`src/rtl/uart_rx_if.sv`:
```
// uart_rx_if: 8-bit valid/ready byte stream, same fields as the transmit-side
// StreamBus.
//   data  : byte being offered
//   valid : data holds an undelivered byte
//   ready : consumer takes data on an edge where valid && ready
// master = producer (the receiver), slave = consumer.
interface uart_rx_if;
    logic [7:0] data;
    logic       valid;
    logic       ready;

    modport master (output data, output valid, input ready);
    modport slave  (input data, input valid, output ready);
endinterface

```
`src/rtl/uart_rx.sv`:
```
// uart_rx: 8N1 LSB-first serial receiver with a registered valid/ready byte
// output. It never stalls the line: a byte that arrives while the output
// register is still occupied is dropped and flagged with overrun, and a low
// stop bit is flagged with frame_err.
//   clk       : system clock
//   rst       : asynchronous reset, active low
//   rx        : serial line, asynchronous, idle high
//   bus       : byte stream out (data/valid out, ready in)
//   frame_err : one-cycle pulse, stop bit sampled low
//   overrun   : one-cycle pulse, good byte lost because output was full
module uart_rx #(
    parameter int F    = 50000000,
    parameter int BAUD = 115200
) (
    input  logic            clk,
    input  logic            rst,
    input  logic            rx,
    uart_rx_if.master       bus,
    output logic            frame_err,
    output logic            overrun
);
    localparam int DIV  = F / BAUD;
    localparam int HALF = DIV / 2;
    localparam int CW   = (DIV > 1) ? $clog2(DIV) : 1;

    localparam logic [CW-1:0] CNT_HALF = CW'(HALF - 1);
    localparam logic [CW-1:0] CNT_FULL = CW'(DIV - 1);

    typedef enum logic [2:0] {IDLE, START, DATA, STOP, BREAK} state_t;

    // Two-flop synchronizer; both flops reset to the idle-high line level
    // so reset release never looks like a start bit.
    logic [1:0] sync_q;
    logic       rx_s;

    always_ff @(posedge clk or negedge rst) begin
        if (!rst) sync_q <= 2'b11;
        else      sync_q <= {sync_q[0], rx};
    end

    assign rx_s = sync_q[1];

    state_t        state_q, state_d;
    logic [CW-1:0] cnt_q,   cnt_d;
    logic [2:0]    idx_q,   idx_d;
    logic [7:0]    sr_q,    sr_d;
    logic [7:0]    data_q,  data_d;
    logic          valid_q, valid_d;
    logic          ferr_q,  ferr_d;
    logic          ovr_q,   ovr_d;
    logic          deliver;
    logic          load;

    always_ff @(posedge clk or negedge rst) begin
        if (!rst) begin
            state_q <= IDLE;
            cnt_q   <= '0;
            idx_q   <= '0;
            sr_q    <= '0;
            data_q  <= '0;
            valid_q <= 1'b0;
            ferr_q  <= 1'b0;
            ovr_q   <= 1'b0;
        end else begin
            state_q <= state_d;
            cnt_q   <= cnt_d;
            idx_q   <= idx_d;
            sr_q    <= sr_d;
            data_q  <= data_d;
            valid_q <= valid_d;
            ferr_q  <= ferr_d;
            ovr_q   <= ovr_d;
        end
    end

    // Line sampling. Start is checked at mid-bit, after which every sample
    // lands DIV cycles later, i.e. at the middle of each following bit.
    always_comb begin
        state_d = state_q;
        cnt_d   = cnt_q;
        idx_d   = idx_q;
        sr_d    = sr_q;
        deliver = 1'b0;
        ferr_d  = 1'b0;
        case (state_q)
            IDLE: begin
                if (!rx_s) begin
                    state_d = START;
                    cnt_d   = '0;
                end
            end
            START: begin
                if (cnt_q == CNT_HALF) begin
                    cnt_d = '0;
                    if (rx_s) begin
                        // Line went back high before mid-bit: glitch.
                        state_d = IDLE;
                    end else begin
                        state_d = DATA;
                        idx_d   = '0;
                    end
                end else begin
                    cnt_d = cnt_q + CW'(1);
                end
            end
            DATA: begin
                if (cnt_q == CNT_FULL) begin
                    sr_d  = {rx_s, sr_q[7:1]};
                    cnt_d = '0;
                    idx_d = idx_q + 3'd1;
                    if (idx_q == 3'd7) state_d = STOP;
                end else begin
                    cnt_d = cnt_q + CW'(1);
                end
            end
            STOP: begin
                if (cnt_q == CNT_FULL) begin
                    cnt_d = '0;
                    if (rx_s) begin
                        // Back to IDLE at mid-stop: the remaining half bit
                        // is the margin that lets gapless frames through.
                        deliver = 1'b1;
                        state_d = IDLE;
                    end else begin
                        ferr_d  = 1'b1;
                        state_d = BREAK;
                    end
                end else begin
                    cnt_d = cnt_q + CW'(1);
                end
            end
            BREAK: begin
                // Line held low past the stop bit; resync on the next high.
                if (rx_s) state_d = IDLE;
            end
            default: state_d = IDLE;
        endcase
    end

    // Output register. A byte loads when the register is empty or is
    // being drained on this same edge; otherwise it is lost (overrun).
    always_comb begin
        load    = deliver && (!valid_q || bus.ready);
        data_d  = data_q;
        valid_d = valid_q;
        ovr_d   = deliver && !load;
        if (valid_q && bus.ready) valid_d = 1'b0;
        if (load) begin
            data_d  = sr_q;
            valid_d = 1'b1;
        end
    end

    assign bus.data  = data_q;
    assign bus.valid = valid_q;
    assign frame_err = ferr_q;
    assign overrun   = ovr_q;

endmodule
```
`src/flat_wrapper.sv`:
```
// flat-port wrapper written by rule: the top's interface ports become plain ports
module uart_rx_flat 
#(
    parameter int F    = 50000000,
    parameter int BAUD = 115200
)
  (clk, rst, rx, frame_err, overrun, bus_data, bus_valid, bus_ready);
  uart_rx_if bus_i ();
  input  logic clk;
  input  logic rst;
  input  logic rx;
  output logic frame_err;
  output logic overrun;
  output wire logic [$bits(bus_i.data)-1:0] bus_data;
  output wire logic [$bits(bus_i.valid)-1:0] bus_valid;
  input wire logic [$bits(bus_i.ready)-1:0] bus_ready;
  assign bus_data = bus_i.data;
  assign bus_valid = bus_i.valid;
  assign bus_i.ready = bus_ready;
  uart_rx #(.F(F), .BAUD(BAUD)) u_core (.clk(clk), .rst(rst), .rx(rx), .bus(bus_i), .frame_err(frame_err), .overrun(overrun));
endmodule
```
`config.mk`:
```
export PLATFORM = asap7
export DESIGN_NAME = uart_rx_flat
export DESIGN_NICKNAME = d
export VERILOG_FILES = /design/src/rtl/uart_rx_if.sv /design/src/rtl/uart_rx.sv /design/src/flat_wrapper.sv
export SDC_FILE = /design/constraint.sdc
export NUM_CORES = 1
export LEC_CHECK = 0
export BUFFER_PORTS_ARGS = -buffer_cell BUFx2_ASAP7_75t_R
export CAP_MARGIN = 20
export CORE_MARGIN = 1
export CORE_UTILIZATION = 55
export CORNER = TC
export CTS_CLUSTER_DIAMETER = 15
export DETAILED_ROUTE_END_ITERATION = 8
export MAX_ROUTING_LAYER = M5
export PLACE_DENSITY = 0.79
export SYNTH_ARGS = -nofsm -noshare
export SYNTH_HDL_FRONTEND = slang
export SYNTH_SLANG_ARGS = --single-unit
```
`constraint.sdc`:
```
# times in ps, capacitances in fF
create_clock -name clk -period 435 [get_ports clk]
set_input_delay 87 -clock clk [delete_from_list [all_inputs] [get_ports clk]]
set_output_delay 87 -clock clk [all_outputs]
set_load 0.5 [all_outputs]
```
==> results.yml <==
run_status:
  status: "completed"
routing:
  top_layer: "M5"
  wl_m4_um: 41
  wl_m2_um: 166
  firstDrtPassIters: 4
  via_per_inst: 6.18
  drc: 0
  antenna_left: 0
  initialDrtViolationCount: 26
  wl_um: 426
  post_drt_wl_per_cell_um: 1.50
  wl_m3_um: 209
  route.vias.total: 1756
power_and_ir_drop:
  combPwrFrac_pct: 4.3
  p_int_mw: 0.0878
  clkPwrFrac_pct: 44.3
  p_sw_share_pct: 29.0
  total_power_mw: 0.124
  power.leakage_nw: 24.6
  p_seq_share_pct: 51.4
  p_sw_mw: 0.0359
  power_per_cell_area_nw_per_um2: 3930
  peakVddDrop_mv: 1.36
critical_path:
  worstPathArrival_ps: 375
  worst-setup-path-type: "register to register"
  cp-end-kind: "register"
  startpoint_type: "register"
  cpMaxStageDelayCell: "DFFASRHQNx1"
  critPathMostFrequentCell: "OR4x1"
  cp_max_fo: 13
  critPathRequiredTime_ps: 467
  critPathMaxStageDelay_ps: 86
  cp_cell_sequence: "OR4x1 -> OR4x1 -> OR4x2 -> AND2x2 -> AOI21x1"
flow_run:
  drv_cap: 0
synthesis:
  ys_types: 30
  netlist_instances: 179
  synth_area_leaders: "DFFASRHQNx1, AND2x2, AOI21x1"
  synth-main-ff-cell: "DFFASRHQNx1"
  yosysWarningCount: 1
  ys_ff_latch: 36
  yosysSeqAreaShare_pct: 50.5
  yosysTopAreaCell: "DFFASRHQNx1"
  synth_area_sq_um: 27.0
  async_flop_share_pct: 100
  avgSynthCellArea_sq_um: 0.151
  yosysTopAreaCellShare_pct: 50.5
layout:
  layout_common_cells: "DFFASRHQNx1, TIEHIx1, AND2x2"
  drive_gt1_share_pct: 27.8
  nets: 237
  diodes: 0
  fill_cells: 251
  syn_to_final_growth_pct: 16.6
place:
  routabilityCongestion: 0.582
  hpwl_um: 312
  port_buffers: 14
sta:
  max_freq_mhz: 2910
  hold_viol_final: 0
  tns_ps: 0
  period_share_pct: 78.9
  rsz0062_at_grt: "false"
  finalSetupViolCount: 0
  finalClockSkew_ps: 4.34
  drv_slew: 0
  tightest_slew_ps: 160
  maxSlewHeadroom_pct: 49.8
  period_needed_ps: 343
grt:
  grtUsageTotal_pct: 9.12
  gr-total-overflow: 0
  grt_max_degree: 37
  grt_pass1_vias: 1545
  grt_first_pass_wirelength_um: 703
clock_network:
  cts_hold_buf: 0
  clk_latency_ps: 51
  cts.htree.levels: 2
  path_clk_slew_ps: 31
  cts-resized-gates: 0
  clockBufferDepth: 2
  cts_setup_buffers: 0
  root_buffer: "BUFx2"
  cts_made_buffers: 5
  cts_tree: "done"
  cts_sinks: 36
die:
  ioPinCount: 15
  initial_core_util_pct: 57.5
  rows: 25
  die_area_sq_um: 81.1
  coreArea_sq_um: 47.0
  die_y_um: 9.01
  die_w_um: 9.01
worst_hold_path:
  hold_class: "input port to register"
==> synth_stat cells, drive strengths merged, types with 2 or more instances <==
master,instances
DFFASRHQN,36
AND2,27
INV,23
AOI21,18
NAND2,10
AO21,9
AND3,8
OR3,7
OR4,6
NOR2,5
OAI21,4
OR2,4
XOR2,4
AND4,2
BUF,2
OA21,2
OR5,2
==> power by group through the flow <==
stage	clock (mW)	sequential, mW	combinational, mW
final	0.0549	0.0636	0.00530
after global routing	0.0581	0.0636	0.00579
after CTS	0.0553	0.0636	0.00526
after detailed placement	0	0.0659	0.00526
after global placement	0	0.0659	0.00521
after floorplan	0	0.0658	0.00282
==> worst max-delay path, delay by kind of cell (launching register included) <==
family	cells	cell delay, ps
AO/OA/AOI/OAI	1	12
flip-flops	1	86
AND/OR/NAND/NOR	4	224
==> state kept, by name, indices dropped and copies added (netlist names) <==
signal and count:
u_core.bus.data 8, u_core.bus.valid 1, u_core.cnt_q 9, u_core.frame_err 1
u_core.idx_q 3, u_core.overrun 1, u_core.sr_q 8, u_core.state_q 3
u_core.sync_q 2
==> routing by layer <==
layer  global-route usage [%]  vias to the layer above
M7                          -                        -
M6                          -                        0
M5                       1.96                        0
M4                       2.45                       10
M3                       13.5                       87
M2                       16.4                      988
M1                          -                      671
==> layout make-up <==
| class | count | area [sq um] | share of cell area [%] |
|---|---|---|---|
| flip-flops and latches | 36 | 13.6 | 43.3 |
| multi-input cells | 117 | 12.1 | 38.5 |
| tie cells | 36 | 1.57 | 5.00 |
| well taps | 50 | 1.46 | 4.63 |
| repair buffers | 14 | 1.02 | 3.24 |
| inverters | 23 | 1.01 | 3.19 |
| clock buffers | 8 | 0.685 | 2.17 |
==> final timing paths <==
path / from / to / slack, ps / cells after the start
max: u_core.cnt_q[0]$_DFFE_PN0P_ / u_core.bus.data[7]$_DFFE_PN0P_ / 92 / 5
min: rx / u_core.sync_q[0]$_DFF_PN1_ / 32 / 1
max reg2reg: u_core.cnt_q[0]$_DFFE_PN0P_ / u_core.bus.data[7]$_DFFE_PN0P_ / 92 / 5
min reg2reg: u_core.sync_q[0]$_DFF_PN1_ / u_core.sync_q[1]$_DFF_PN1_ / 47 / 1
max in group asynchronous: rst / u_core.sync_q[0]$_DFF_PN1_ / 299 / 1
min in group asynchronous: rst / u_core.overrun$_DFF_PN0_ / 57 / 1
==> cell families (layout without fill, tap and decap cells) <==
group / count (synthesis) / after routing / share of synthesized area (%)
simple gates: 73 / 73 / 24.9
compound gates: 39 / 39 / 16.9
flops: 36 / 36 / 50.5
buf+inv: 25 / 45 / 4.48
xor+xnor: 5 / 5 / 2.97
other cells: 1 / 36 / 0.162
==> per-stage QoR <==
step / utilization (%) / hold WS [ps] / setup slack [ps] / std cells / instance area, sq um
finish: 67.0 / 31.7 / 91.6 / 284 / 31.5
detailed placement: 65.6 / 49.6 / 95.9 / 276 / 30.8
CTS: 67.0 / 29.7 / 92.3 / 284 / 31.5
floorplan: - / 46.6 / 146 / 214 / 28.5
global route: 67.0 / 26.5 / 84.0 / 284 / 31.5
global placement: 65.6 / 46.7 / 97.8 / 276 / 30.8
Note: power is estimated with default switching activity, not from simulation.
